**src/rtl/morra_cinese_param.sv**
```systemverilog
// morra_cinese_param: referee for a two-player rock-paper-scissors match.
// Every output is registered and changes one edge after its inputs are sampled.
// The match can end early on a score lead, or it ends when a configured manche count is reached.
//
// Parameters:
//   CNT_W       width of the score/manche counters (must hold MIN_MANCHE+15)
//   MIN_MANCHE  minimum valid manches before a lead can end the match; base of max
//   LEAD        score advantage that ends the match
//
// Ports:
//   clk      system clock, rising edge
//   rst      synchronous active-high reset
//   INIZIO   start/restart; loads max = MIN_MANCHE + {PRIMO,SECONDO}
//   PRIMO    player 1 move (00 none, 01 sasso, 10 carta, 11 forbice)
//   SECONDO  player 2 move, same encoding
//   MANCHE   last manche result (00 invalid/none, 01 P1, 10 P2, 11 draw)
//   PARTITA  match result (00 ongoing/none, 01 P1, 10 P2, 11 draw)
//   PUNTI1   manches won by P1
//   PUNTI2   manches won by P2
//   GIOCATE  valid manches played
//
// Optional feature (macro MORRA_MOVE_LOCK_EN): the winner of the last decisive
// manche may not repeat the winning move in the next manche. If that player repeats it,
// the manche is invalid.

module morra_cinese_param #(
    parameter int unsigned CNT_W      = 5,
    parameter int unsigned MIN_MANCHE = 4,
    parameter int unsigned LEAD       = 2
) (
    input  logic             clk,
    input  logic             rst,
    input  logic             INIZIO,
    input  logic [1:0]       PRIMO,
    input  logic [1:0]       SECONDO,
    output logic [1:0]       MANCHE,
    output logic [1:0]       PARTITA,
    output logic [CNT_W-1:0] PUNTI1,
    output logic [CNT_W-1:0] PUNTI2,
    output logic [CNT_W-1:0] GIOCATE
);

    typedef enum logic [1:0] {StIdle, StPlay, StEnd} state_e;

    state_e           state_q;
    logic [CNT_W-1:0] max_q;

    logic             p1_win, p2_win, moves_ok, locked, valid;
    logic             lead_end, max_end;
    logic [CNT_W-1:0] g_upd, p1_upd, p2_upd, diff;
    logic [1:0]       manche_res, partita_res;

`ifdef MORRA_MOVE_LOCK_EN
    logic       lock_vld_q;
    logic       lock_p2_q;    // 0: P1 holds the lock, 1: P2
    logic [1:0] lock_move_q;

    assign locked = lock_vld_q &&
                    (lock_p2_q ? (SECONDO == lock_move_q) : (PRIMO == lock_move_q));
`else
    assign locked = 1'b0;
`endif

    always_comb begin
        p1_win = (PRIMO == 2'b01 && SECONDO == 2'b11) ||
                 (PRIMO == 2'b11 && SECONDO == 2'b10) ||
                 (PRIMO == 2'b10 && SECONDO == 2'b01);
        p2_win = (SECONDO == 2'b01 && PRIMO == 2'b11) ||
                 (SECONDO == 2'b11 && PRIMO == 2'b10) ||
                 (SECONDO == 2'b10 && PRIMO == 2'b01);
        moves_ok = (PRIMO != 2'b00) && (SECONDO != 2'b00);
        valid    = moves_ok && !locked;

        // The end check uses the counts as they will be after this edge.
        g_upd  = GIOCATE + CNT_W'(valid);
        p1_upd = PUNTI1 + CNT_W'(valid && p1_win);
        p2_upd = PUNTI2 + CNT_W'(valid && p2_win);
        diff   = (p1_upd >= p2_upd) ? (p1_upd - p2_upd) : (p2_upd - p1_upd);

        lead_end = (g_upd >= CNT_W'(MIN_MANCHE)) && (diff >= CNT_W'(LEAD));
        max_end  = (g_upd == max_q);

        if (!valid)      manche_res = 2'b00;
        else if (p1_win) manche_res = 2'b01;
        else if (p2_win) manche_res = 2'b10;
        else             manche_res = 2'b11;

        if (p1_upd > p2_upd)      partita_res = 2'b01;
        else if (p2_upd > p1_upd) partita_res = 2'b10;
        else                      partita_res = 2'b11;
    end

    always_ff @(posedge clk) begin
        if (rst) begin
            state_q <= StIdle;
            max_q   <= '0;
            MANCHE  <= 2'b00;
            PARTITA <= 2'b00;
            PUNTI1  <= '0;
            PUNTI2  <= '0;
            GIOCATE <= '0;
`ifdef MORRA_MOVE_LOCK_EN
            lock_vld_q  <= 1'b0;
            lock_p2_q   <= 1'b0;
            lock_move_q <= 2'b00;
`endif
        end else if (INIZIO) begin
            state_q <= StPlay;
            max_q   <= CNT_W'(MIN_MANCHE) + CNT_W'({PRIMO, SECONDO});
            MANCHE  <= 2'b00;
            PARTITA <= 2'b00;
            PUNTI1  <= '0;
            PUNTI2  <= '0;
            GIOCATE <= '0;
`ifdef MORRA_MOVE_LOCK_EN
            lock_vld_q <= 1'b0;
`endif
        end else begin
            case (state_q)
                StIdle: begin
                    MANCHE  <= 2'b00;
                    PARTITA <= 2'b00;
                    PUNTI1  <= '0;
                    PUNTI2  <= '0;
                    GIOCATE <= '0;
                end
                StPlay: begin
                    MANCHE  <= manche_res;
                    GIOCATE <= g_upd;
                    PUNTI1  <= p1_upd;
                    PUNTI2  <= p2_upd;
`ifdef MORRA_MOVE_LOCK_EN
                    if (valid) begin
                        lock_vld_q  <= p1_win || p2_win;
                        lock_p2_q   <= p2_win;
                        lock_move_q <= p2_win ? SECONDO : PRIMO;
                    end
`endif
                    if (lead_end) begin
                        PARTITA <= (p1_upd > p2_upd) ? 2'b01 : 2'b10;
                        state_q <= StEnd;
                    end else if (max_end) begin
                        PARTITA <= partita_res;
                        state_q <= StEnd;
                    end else begin
                        PARTITA <= 2'b00;
                    end
                end
                StEnd: begin
                    // Result and scores hold; moves are ignored.
                    MANCHE <= 2'b00;
                end
                default: state_q <= StIdle;
            endcase
        end
    end

endmodule
```
**config.mk**
```make
export PLATFORM = ihp-sg13g2
export DESIGN_NAME = morra_cinese_param
export DESIGN_NICKNAME = d
export VERILOG_FILES = /design/src/rtl/morra_cinese_param.sv
export SDC_FILE = /design/constraint.sdc
export NUM_CORES = 1
export LEC_CHECK = 0
export CAP_MARGIN = 20
export CORE_ASPECT_RATIO = 0.6
export CORE_UTILIZATION = 55
export CTS_CLUSTER_SIZE = 8
export DETAILED_ROUTE_END_ITERATION = 10
export DONT_BUFFER_PORTS = 1
export PLACE_DENSITY = 0.71
export SYNTH_ARGS = -nofsm -noshare
export SYNTH_HDL_FRONTEND = slang
export SYNTH_SLANG_ARGS = --single-unit
```
**constraint.sdc**
```tcl
create_clock -name clk -period 2.84 [get_ports clk]
set_input_delay 0.852 -clock clk [delete_from_list [all_inputs] [get_ports clk]]
set_output_delay 0.852 -clock clk [all_outputs]
set_load 0.005 [all_outputs]
```
# Yosys cells after proc, flatten, opt, wreduce, memory -nomap -nowiden
# Cells that the tools add are included.
dict set report op_classes {
  n_addsub 6
  n_lt_le_gt_ge 5
  mux 18
  n_bitwise 1
  reduce_logical 23
  eq_ne 12
}
# operator count
set op_table {}
lappend op_table {{case mux 5 bit (2 select lines)} 3}
lappend op_table {{2-to-1 mux 2 bit} 8}
lappend op_table {{adder 5 x 1 -> 5 bit} 3}
lappend op_table {{case mux 2 bit (2 select lines)} 3}
lappend op_table {{== test 2 bit (second input constant)} 5}
lappend op_table {{greater-than comparator 5 bit} 2}
lappend op_table {{logical AND 1 bit} 10}
lappend op_table {{subtractor 5 bit} 2}
lappend op_table {{nonzero test 2 bit} 4}
lappend op_table {{== test 2 x 1 -> 1 bit (second input constant)} 3}
lappend op_table {{adder 3 x 4 -> 5 bit (first input constant)} 1}
lappend op_table {{== test 5 bit} 1}
lappend op_table {{greater-or-equal comparator 5 x 2 -> 1 bit (second input constant)} 1}
lappend op_table {{greater-or-equal comparator 5 x 3 -> 1 bit (second input constant)} 1}
lappend op_table {{greater-or-equal comparator 5 bit} 1}
lappend op_table {{2-to-1 mux 5 bit} 1}
lappend op_table {{logical OR 1 bit} 4}
lappend op_table {{inequality test 4 bit (second input constant)} 1}
lappend op_table {{AND reduction 2 bit} 2}
lappend op_table {{OR reduction 2 bit} 2}
lappend op_table {{2-to-1 mux 1 bit} 3}
lappend op_table {{inequality test 3 bit (second input constant)} 1}
lappend op_table {{zero test 2 bit} 1}
lappend op_table {{inequality test 2 x 1 -> 1 bit (second input constant)} 1}
lappend op_table {{NOT 1 bit} 1}
dict set report totals {
  in_bits 7
  out_inout_bits 19
  wordCells 73
  ff_bits 26
}

# Depth between registers and ports, before layout
# Gate-level depths: netlist of the first run.
dict set report logic_depth {
  word_depth 13
  mapped_depth 13
  mapped_depth_nobuf 11
}

# Least setup slack after synthesis of the first run
# Ideal clock, no wire load.
dict set report synth_path {
  kind {input to register}
  startpoint {input port SECONDO[1]}
  endpoint {register state_q[0]}
  required_ns 2.723
  setup_ns 0.117
  n_path_buf 0
  stages 11
  t_arrival_ns 2.395
  setup_slack_ns 0.329
  cell_sequence {nor2b_2 -> nand4_1 -> a21o_1 -> and2_2 -> a221oi_1 -> a22oi_1 -> o21ai_1 -> a21o_1 -> nand4_1 -> nor2_2 -> a21o_1}
}
dict set report synth_via {
  elab_chain_len 13
  elab_cells_between_ends 33
  classes_between {add/sub: 5; order compare: 3; eq/ne: 5; mux: 4; reduce/logical: 16}
}
# item line_no
set synth_rtl {}
lappend synth_rtl {{start, declared} 35} ;# input logic [1:0] SECONDO,
lappend synth_rtl {{== test 2 x 1 -> 1 bit, or another cell as far along} {67, 68}}
lappend synth_rtl {{logical AND 1 bit, on equally long branches} -}
lappend synth_rtl {{logical OR 1 bit, on equally long branches} {68, 65}}
lappend synth_rtl {{logical OR 1 bit, on equally long branches} {69, 66}}
lappend synth_rtl {{logical AND 1 bit, on equally long branches} {77, 76}}
lappend synth_rtl {{adder 5 x 1 -> 5 bit, on equally long branches} {77, 76}}
lappend synth_rtl {{subtractor 5 bit or greater-or-equal comparator 5 bit (tied branches)} 78} ;# diff = (p1_upd >= p2_upd) ? (p1_upd - p2_upd) : (p2_upd - p1_upd);
lappend synth_rtl {{2-to-1 mux 5 bit} 78}
lappend synth_rtl {{greater-or-equal comparator 5 x 2 -> 1 bit} 80} ;# lead_end = (g_upd >= CNT_W'(MIN_MANCHE)) && (diff >= CNT_W'(LEAD));
lappend synth_rtl {{logical AND 1 bit} 80}
lappend synth_rtl {{2-to-1 mux 2 bit} 139} ;# if (lead_end) begin
lappend synth_rtl {{case mux 2 bit (2 select lines)} 119} ;# case (state_q)
lappend synth_rtl {{2-to-1 mux 1 bit} 107} ;# end else if (INIZIO) begin
lappend synth_rtl {{end signal, assigned} 108} ;# state_q <= StPlay;
lappend synth_rtl {{end signal, assigned} 141} ;# state_q <= StEnd;
lappend synth_rtl {{end signal, assigned} 144} ;# state_q <= StEnd;
lappend synth_rtl {{end, declared} 45} ;# state_e state_q;
# Several ways; a longest one is shown, not always the timed one.
# A chain may end at the register's enable or synchronous reset.

# Final worst setup path of the first run
dict set report layout_path {
  startpoint {input port PRIMO[0]}
  endpoint {register PARTITA[1]}
}
dict set report layout_via {
  elab_chain_len 12
  elab_cells_between_ends 34
  classes_between {add/sub: 5; order compare: 4; eq/ne: 4; mux: 6; reduce/logical: 15}
}
# item line_no
set layout_rtl {}
lappend layout_rtl {{start, declared} 34} ;# input logic [1:0] PRIMO,
lappend layout_rtl {{== test 2 bit, or another cell as far along} {66, 68}}
lappend layout_rtl {{logical AND 1 bit, on equally long branches} -}
lappend layout_rtl {{logical OR 1 bit, on equally long branches} {68, 65}}
lappend layout_rtl {{logical OR 1 bit, on equally long branches} {69, 66}}
lappend layout_rtl {{logical AND 1 bit, on equally long branches} {77, 76}}
lappend layout_rtl {{adder 5 x 1 -> 5 bit, on equally long branches} {77, 76}}
lappend layout_rtl {{subtractor 5 bit or greater-or-equal comparator 5 bit (tied branches)} 78}
lappend layout_rtl {{2-to-1 mux 5 bit} 78}
lappend layout_rtl {{greater-or-equal comparator 5 x 2 -> 1 bit} 80}
lappend layout_rtl {{logical AND 1 bit} 80}
lappend layout_rtl {{2-to-1 mux 2 bit (*)} 139}
lappend layout_rtl {{case mux 2 bit (2 select lines) (*)} 119}
lappend layout_rtl {{end signal, assigned} 140} ;# PARTITA <= (p1_upd > p2_upd) ? 2'b01 : 2'b10;
lappend layout_rtl {{end signal, assigned} 143} ;# PARTITA <= partita_res;
lappend layout_rtl {{end, declared} 37} ;# output logic [1:0] PARTITA,
# Every way passes the cells marked *; elsewhere a longest branch is shown, timed or not.

==> results.py, run 1 <==
metrics = {
    "cts": {
        "root_buffer": "buf_4",
        "ctsLongestPathBuffers": 2,
        "clock-sinks": 26,
        "post_cts_resized": 0,
        "cts_hold_buffers": 0,
        "cts_tree": "built",
        "clk_latency_ps": 200,
        "cts_setup_buffers": 0,
        "numCtsBuffers": 5,
        "path_clk_slew_ps": 50,
        "h-tree-depth": 2,
    },
    "detailed_routing": {
        "first_pass_iters": 4,
        "top_layer": "Metal5",
        "drt-metal2-wl_um": 4120,
        "wl_per_cell_um": 24.1,
        "wirelength_um": 9220,
        "vias_per_cell": 6.63,
        "drc_errors": 0,
        "vias": 2533,
        "wl_metal3_um": 4810,
        "drt_iter0_drc": 214,
        "wl_metal4_um": 254,
        "drtAntennaViolNets": 0,
    },
    "timing": {
        "slew_violations": 0,
        "grt_setup_unrepaired": "no",
        "setup_slack_ps": 186,
        "setup_viol": 0,
        "tns_ps": 0,
        "fin_crit_sh": 0.934,
        "max_freq_ghz": 0.377,
        "max_slew_margin": 0.873,
        "report.final.hold_viol_count": 0,
        "worst_pin_slew_ps": 319,
        "fanout_violations": 0,
        "fin_crit_ps": 2650,
        "fin_skew_ps": 6.00,
    },
    "grt": {
        "grt_usage": 0.0819,
        "overflow": 0,
        "antenna_found_initial": 0,
        "grt_first_pass_wirelength_um": 14600,
        "grt_max_degree": 10,
        "grt_pass1_vias": 2525,
    },
    "cells_and_area": {
        "utilization": 0.630,
        "drive_gt1_frac": 0.0288,
        "diodes": 0,
        "fin_nets": 389,
        "final_cells": 382,
        "finalInstanceArea_um2": 4560,
        "area_delta_synth_final_pct": 7.62,
        "fillCellCount": 411,
    },
    "logic_synthesis": {
        "synthTopCellsByCount": "nor2_1, nand2_1, dfrbpq_1",
        "synth_most_common_cell": "nor2_1",
        "ys_seq_area_frac": 0.300,
        "syn_area_um2": 4240,
        "synth_area_leaders": "dfrbpq_1, nor2_1, a22oi_1, a21o_1, nand2_1",
        "synth.avg_cell_area_um2": 12.5,
        "ys_ff_latch": 26,
        "yosys.cell_types.count": 33,
        "synth_top_area_frac": 0.300,
        "synth_area_leader_cell": "dfrbpq_1",
        "synth_cells": 338,
        "ys.flop_type": "dfrbpq_1",
        "ys_warn_count": 1,
    },
    "power": {
        "irDropWorstVdd_mv": 3.37,
        "p_leak_nw": 181,
        "power_density_nw_per_um2": 167,
    },
    "setup_path": {
        "start_kind": "input pin",
        "cp_num_buf_inv": 0,
        "cp_slowest_cell": "a22oi_1",
        "rr_startpoint": "PUNTI1[1]",
        "crit_path_cell_trace": "nor2b_2 -> a22oi_1 -> a21o_1 -> o21ai_1 -> a221oi_1 -> a22oi_1 -> o21ai_1 -> a21o_1 -> nand4_1 -> o21ai_1 -> nand2_1",
        "max_stage_delay_ps": 260,
        "crit_top_cell": "o21ai_1",
        "arrival_ps": 2730,
        "r2r_cells": 12,
        "rr_endpoint": "PARTITA[1]",
        "regToRegSetupSlack_ps": 650,
        "end_kind": "register",
        "required_ps": 2920,
        "path_max_fanout": 8,
        "worstSetupPathType": "in -> reg",
        "critPathTopFamily": "compound AO/OA/AOI/OAI gates",
    },
    "die": {
        "rows": 17,
        "core_um2": 7250,
        "die-area_um2": 15300,
        "die-height_um": 103,
        "nWellTaps": 0,
        "boundaryPins": 26,
        "start_util": 0.585,
        "die_w_um": 148,
    },
    "placement": {
        "dpl_cell_area_um2": 4480,
        "numPortBuffers": 0,
        "dp.cells": 375,
        "place_congestion": 0.461,
        "dpl_worst_slack_ps": 31.1,
        "dp_hpwl_um": 7390,
    },
    "min_path": {
        "worstHoldStart": "max_q[4]",
        "hold_end": "max_q[4]",
        "hp-class": "reg -> reg",
        "min_path_cells": 2,
    },
    "status": {
        "status": "completed",
    },
    "flow_run": {
        "max_cap_viol_count": 0,
    },
}
## state kept, by name (all words and copies together), names as in the netlist
| register | cells |
|---|---|
| max_q | 5 |
| PUNTI2 | 5 |
| MANCHE | 2 |
| GIOCATE | 5 |
| PUNTI1 | 5 |
| PARTITA | 2 |
| state_q | 2 |
## worst min-delay path, cell delays in order (launching register included)
cell and delay (ps):
dfrbpq_1 190, nand2_1 40, a21oi_1 50
## layout by cell type, fill, tap and decap left out, drive strengths merged, types with 8 or more instances in the layout
cell and n:
a21o 20, and2 15, inv 13, xnor2 8, nand2 31, nor3 19
dfrbpq 26, nand3 9, tiehi 26, nor2 48, a22oi 24, buf 41
o21ai 22, a21oi 24
## cells by family after synthesis
family | Yosys count | share of synthesized area
AOI/OAI and AO/OA | 97 | 0.244
xor gates and xnor gates | 11 | 0.0377
buffers and inverters | 35 | 0.0625
DFF | 26 | 0.300
muxes | 4 | 0.0171
other | 1 | 0.00171
and+or+nand+nor | 164 | 0.337
## layout make-up
class,instances,area (um^2),share of cell area
multi-input combinational,276,2690,0.590
sequential,26,1270,0.279
timing repair buffer,36,263,0.0577
tie,26,189,0.0414
clock buffer,5,72.6,0.0159
inverter,11,59.9,0.0131
clock inverter,2,10.9,0.00239
## worst max-delay path by stage
stage / startpoint / to / depth (start not counted)
after detailed placement: PRIMO[0] / PARTITA[1] / 11
after global placement: PRIMO[0] / PARTITA[1] / 11
final: PRIMO[0] / PARTITA[1] / 11
after global routing: PRIMO[0] / PARTITA[1] / 11
after floorplan: SECONDO[1] / state_q[0] / 11
after CTS: PRIMO[0] / PARTITA[1] / 11
## stage by stage
step / hold slack (ps) / total power [mW]
2_1_floorplan: 283 / 0.596
3_3_place_gp: 292 / 0.615
3_5_place_dp: 297 / 0.617
4_1_cts: 311 / 0.765
5_1_grt: 332 / 0.790
6_report: 307 / 0.763
## power by group
group	switching, mW	internal (mW)
registers	0.00721	0.505
clock network	0.0831	0.0674
logic	0.0619	0.0384
total	0.152	0.611
## routing by layer
layer,track usage,vias to the layer above
Metal1,-,1272
Metal2,0.172,1182
Metal3,0.155,72
Metal4,0,7
Metal5,0.00117,-
Note: power is estimated with default switching activity, not from simulation.
==> run 2, diff against run 1 <==
--- a/config.mk
+++ b/config.mk
@@ -7,6 +7,7 @@
 export LEC_CHECK = 0
 export CAP_MARGIN = 20
 export CORE_ASPECT_RATIO = 0.6
+export CORE_MARGIN = 17
 export CORE_UTILIZATION = 55
 export CTS_CLUSTER_SIZE = 8
 export DETAILED_ROUTE_END_ITERATION = 10
==> run 2 against run 1 <==
  * Clock power is essentially flat
  * Critical path depth is the same
  * Combinational power about the same
  * Setup slack gained 0.84 ps
  * Critical path type unchanged
==> results.py, run 2 (synthesis results as in run 1) <==
metrics = {
    "status": {
        "status": "completed",
    },
    "cts": {
        "path_clk_slew_ps": 50,
        "root_buffer": "buf_4",
        "cts_setup_buffers": 0,
        "cts_tree": "built",
        "post_cts_resized": 0,
        "numCtsBuffers": 5,
        "ctsLongestPathBuffers": 2,
        "clk_latency_ps": 190,
        "cts_hold_buffers": 0,
        "h-tree-depth": 2,
        "clock-sinks": 26,
    },
    "timing": {
        "tns_ps": 0,
        "fin_crit_sh": 0.934,
        "fin_skew_ps": 4.06,
        "report.final.hold_viol_count": 0,
        "fin_crit_ps": 2650,
        "setup_viol": 0,
        "slew_violations": 0,
        "max_slew_margin": 0.877,
        "max_freq_ghz": 0.377,
        "grt_setup_unrepaired": "no",
        "fanout_violations": 0,
        "worst_pin_slew_ps": 309,
    },
    "setup_path": {
        "cp_slowest_cell": "a21o_1",
        "r2r_cells": 12,
        "path_max_fanout": 8,
        "worstSetupPathType": "in -> reg",
        "max_stage_delay_ps": 270,
        "crit_top_cell": "a21o_1",
        "arrival_ps": 2730,
        "critPathTopFamily": "compound AO/OA/AOI/OAI gates",
        "rr_startpoint": "PUNTI2[1]",
        "regToRegSetupSlack_ps": 560,
        "end_kind": "register",
        "required_ps": 2920,
        "crit_path_cell_trace": "nor2b_2 -> a22oi_1 -> a21o_1 -> o21ai_1 -> a221oi_1 -> a22oi_1 -> o21ai_1 -> a21o_1 -> nand4_1 -> nor2_2 -> a21o_1",
        "start_kind": "input pin",
        "rr_endpoint": "state_q[0]",
        "cp_num_buf_inv": 0,
    },
    "detailed_routing": {
        "first_pass_iters": 4,
        "vias": 2520,
        "wl_per_cell_um": 23.7,
        "drtAntennaViolNets": 0,
        "wirelength_um": 9010,
        "vias_per_cell": 6.63,
        "drc_errors": 0,
        "drt_iter0_drc": 166,
    },
    "cells_and_area": {
        "finalInstanceArea_um2": 4550,
        "drive_gt1_frac": 0.0289,
        "final_cells": 380,
        "final_common_cell": "nor2_1",
        "fillCellCount": 424,
        "diodes": 0,
        "area_delta_synth_final_pct": 7.27,
        "final_cell_mix": "nor2_1, buf_1, nand2_1",
        "utilization": 0.628,
        "fin_nets": 387,
    },
    "die": {
        "die_w_um": 147,
        "boundaryPins": 26,
        "start_util": 0.585,
        "nWellTaps": 0,
        "die-height_um": 102,
        "rows": 17,
        "die-area_um2": 15000,
        "core_um2": 7250,
    },
    "power": {
        "power_density_nw_per_um2": 168,
        "p_total_mw": 0.763,
        "irDropWorstVdd_mv": 2.50,
        "p_leak_nw": 181,
    },
    "placement": {
        "dpl_cell_area_um2": 4470,
        "dp.cells": 373,
        "place_congestion": 0.458,
        "dp_hpwl_um": 7270,
        "numPortBuffers": 0,
    },
    "grt": {
        "grt_pass1_vias": 2550,
        "grt_usage": 0.0822,
        "grt_max_degree": 10,
        "grt_first_pass_wirelength_um": 14600,
        "overflow": 0,
        "antenna_found_initial": 0,
    },
    "min_path": {
        "worstHoldStart": "max_q[4]",
        "hold_end": "max_q[4]",
        "min_path_cells": 2,
        "hp-class": "reg -> reg",
    },
    "flow_run": {
        "max_cap_viol_count": 0,
    },
}
## run 2: changes by cell type in the layout (fill, tap and decap cells not counted)
cell and change:
buf_1 -2
## run 2: final cells by class
| class | instances | area (um^2) | share of cell area |
|---|---|---|---|
| multi-input cells | 276 | 2690 | 0.592 |
| flip-flops and latches | 26 | 1270 | 0.280 |
| repair buffers | 34 | 249 | 0.0546 |
| tie cells | 26 | 189 | 0.0415 |
| clock buffers | 5 | 72.6 | 0.0160 |
| inverters | 11 | 59.9 | 0.0132 |
| clock inverters | 2 | 10.9 | 0.00239 |
## run 2: stage by stage
step | hold slack [ps] | setup slack (ps)
after floorplan | 283 | 329
after global placement | 289 | 85.1
after detailed placement | 300 | 49.2
after CTS | 314 | 255
after global routing | 345 | 69.5
final | 315 | 187
## run 2: how the worst max path moves through the flow
stage                          start    endpoint  slack, ps  cells after the start
after global placement      PRIMO[0]  state_q[0]         90                     11
final                       PRIMO[0]  state_q[0]        190                     11
after CTS                   PRIMO[0]  state_q[0]        260                     11
after global routing        PRIMO[0]  state_q[0]         70                     11
after detailed placement    PRIMO[0]  state_q[0]         50                     11
after floorplan           SECONDO[1]  state_q[0]        330                     11
## run 2: worst min-delay path: cells and delay by family (launching register included)
family | cells | cell delay [ps]
flip-flops | 1 | 200
AO/OA/AOI/OAI | 1 | 50
AND/OR/NAND/NOR | 1 | 40
## run 2: where the power goes
part           internal (mW)  switching, mW
Combinational         0.0381         0.0621
Sequential             0.505        0.00699
Clock                 0.0674         0.0832
Total                  0.610          0.152
## run 2: layer usage
layer,routed length [um],up-vias,track usage
Metal5,112,-,0.00142
Metal1,-,1272,-
Metal4,393,8,0.00213
Metal2,3920,1166,0.171
Metal3,4580,74,0.156
==> run 3, diff against run 2 <==
==> constraint.sdc (replaced) <==
create_clock -name clk -period 2.6 [get_ports clk]
set_input_delay 0.78 -clock clk [delete_from_list [all_inputs] [get_ports clk]]
set_output_delay 0.78 -clock clk [all_outputs]
set_load 0.005 [all_outputs]
==> run 3 against run 2 <==
  * Cell count is 3.2% higher
  * First-iteration DRC count rose by 60%
  * Worst hold slack improved by 0.76 ps
  * Non-clock buffer count is 12 higher
  * Critical path depth rose by 3
  * Critical path type unchanged
  * Largest power group unchanged
==> results.py, run 3 (synthesis results as in run 1) <==
metrics = {
    "grt": {
        "overflow": 0,
        "grt_first_pass_wirelength_um": 15000,
        "antenna_found_initial": 0,
        "grt_pass1_vias": 2551,
        "grt_max_degree": 10,
        "grt_usage": 0.0862,
    },
    "setup_path": {
        "worstSetupPathType": "in -> reg",
        "path_max_fanout": 7,
        "start_kind": "input pin",
        "rr_startpoint": "PUNTI2[0]",
        "end_kind": "register",
        "required_ps": 2690,
        "crit_path_start": "PRIMO[0]",
        "arrival_ps": 2640,
    },
    "detailed_routing": {
        "drtAntennaViolNets": 0,
        "wirelength_um": 9260,
        "wl_metal4_um": 360,
        "vias": 2499,
        "drt_iter0_drc": 265,
        "drc_errors": 0,
        "drt-metal2-wl_um": 4080,
        "vias_per_cell": 6.38,
        "wl_per_cell_um": 23.6,
        "wl_metal3_um": 4820,
        "first_pass_iters": 4,
    },
    "placement": {
        "place_congestion": 0.465,
        "dp_hpwl_um": 7590,
        "numPortBuffers": 0,
    },
    "timing": {
        "tns_ps": 0,
        "slew_violations": 0,
        "fanout_violations": 0,
        "max_slew_margin": 0.887,
        "worst_pin_slew_ps": 283,
        "report.final.hold_viol_count": 0,
        "max_freq_ghz": 0.393,
        "fin_skew_ps": 5.96,
        "fin_crit_sh": 0.979,
        "setup_viol": 0,
        "fin_crit_ps": 2550,
    },
    "cells_and_area": {
        "fin_nets": 399,
        "diodes": 0,
        "area_delta_synth_final_pct": 9.67,
        "final_common_cell": "nor2_1",
        "utilization": 0.642,
        "drive_gt1_frac": 0.0408,
        "fillCellCount": 417,
        "final_cell_mix": "nor2_1, buf_1, nand2_1",
    },
    "cts": {
        "ctsLongestPathBuffers": 2,
        "clock-sinks": 26,
        "cts_tree": "built",
        "h-tree-depth": 2,
        "path_clk_slew_ps": 50,
        "numCtsBuffers": 5,
        "root_buffer": "buf_4",
        "clk_latency_ps": 200,
        "cts_hold_buffers": 0,
    },
    "die": {
        "start_util": 0.585,
        "nWellTaps": 0,
        "die-height_um": 102,
        "die-area_um2": 15000,
        "rows": 17,
        "core_um2": 7250,
        "die_w_um": 147,
        "boundaryPins": 26,
    },
    "power": {
        "power_density_nw_per_um2": 181,
        "p_leak_nw": 174,
        "irDropWorstVdd_mv": 3.30,
    },
    "min_path": {
        "hp-class": "reg -> reg",
        "worstHoldStart": "max_q[4]",
    },
    "flow_run": {
        "max_cap_viol_count": 0,
    },
    "status": {
        "status": "completed",
    },
}
==> run 3: cell types whose count changed in the layout (fill, tap and decap cells not counted) <==
cell,change
buf_4,+1
buf_2,+4
buf_1,+7
==> run 3: routing by layer <==
layer,up-vias,GRT usage,share of wire
Metal2,1129,0.180,0.44
Metal5,-,0,0
Metal1,1295,-,-
Metal4,0,0.00335,0.039
Metal3,75,0.163,0.52
==> run 3: through the flow <==
step | instance area [um^2] | setup slack [ps] | power (mW) | instances | hold WS [ps]
floorplan | 4420 | 161 | 0.651 | 363 | 283
global placement | 4530 | 22.6 | 0.676 | 382 | 292
detailed placement | 4530 | -103 | 0.679 | 382 | 305
CTS | 4620 | 97.6 | 0.842 | 389 | 320
global route | 4650 | -24.4 | 0.877 | 392 | 335
finish | 4650 | 54.2 | 0.842 | 392 | 315
==> run 3: critical path, cell delays in order <==
cell	delay, ps
nor2b_2	120
a22oi_1	180
buf_1	140
a21o_1	160
a21o_1	130
a221oi_1	220
a22oi_1	140
buf_4	110
buf_1	70
nand2b_1	120
a21oi_1	90
and4_1	210
nor2b_1	60
a21o_1	110
==> run 3: where the power goes <==
part / total (mW) / switching [mW] / internal, mW
clock network: 0.164 / 0.0903 / 0.0736
registers: 0.560 / 0.00778 / 0.552
logic: 0.119 / 0.0716 / 0.0471
==> run 3: final cells by class <==
| cell class | instances | area [um^2] | area share |
|---|---|---|---|
| multi-input cells | 276 | 2690 | 0.579 |
| clock buffers | 5 | 72.6 | 0.0156 |
| flip-flops and latches | 26 | 1270 | 0.274 |
| tie cells | 26 | 189 | 0.0406 |
| inverters | 11 | 59.9 | 0.0129 |
| repair buffers | 46 | 350 | 0.0753 |
| clock inverters | 2 | 10.9 | 0.00234 |
==> run 3: final timing paths <==
path           endpoint  slack, ps  depth (start not counted)
max          state_q[0]         50                         14
min            max_q[4]        320                          2
max reg2reg  state_q[0]        410                         14
min reg2reg    max_q[4]        320                          2
==> run 3: repair_timing <==
item / in CTS / in global routing
setup buffers: 0 / 3
gates resized for setup: 0 / 1
setup endpoints to repair: 0 / 4
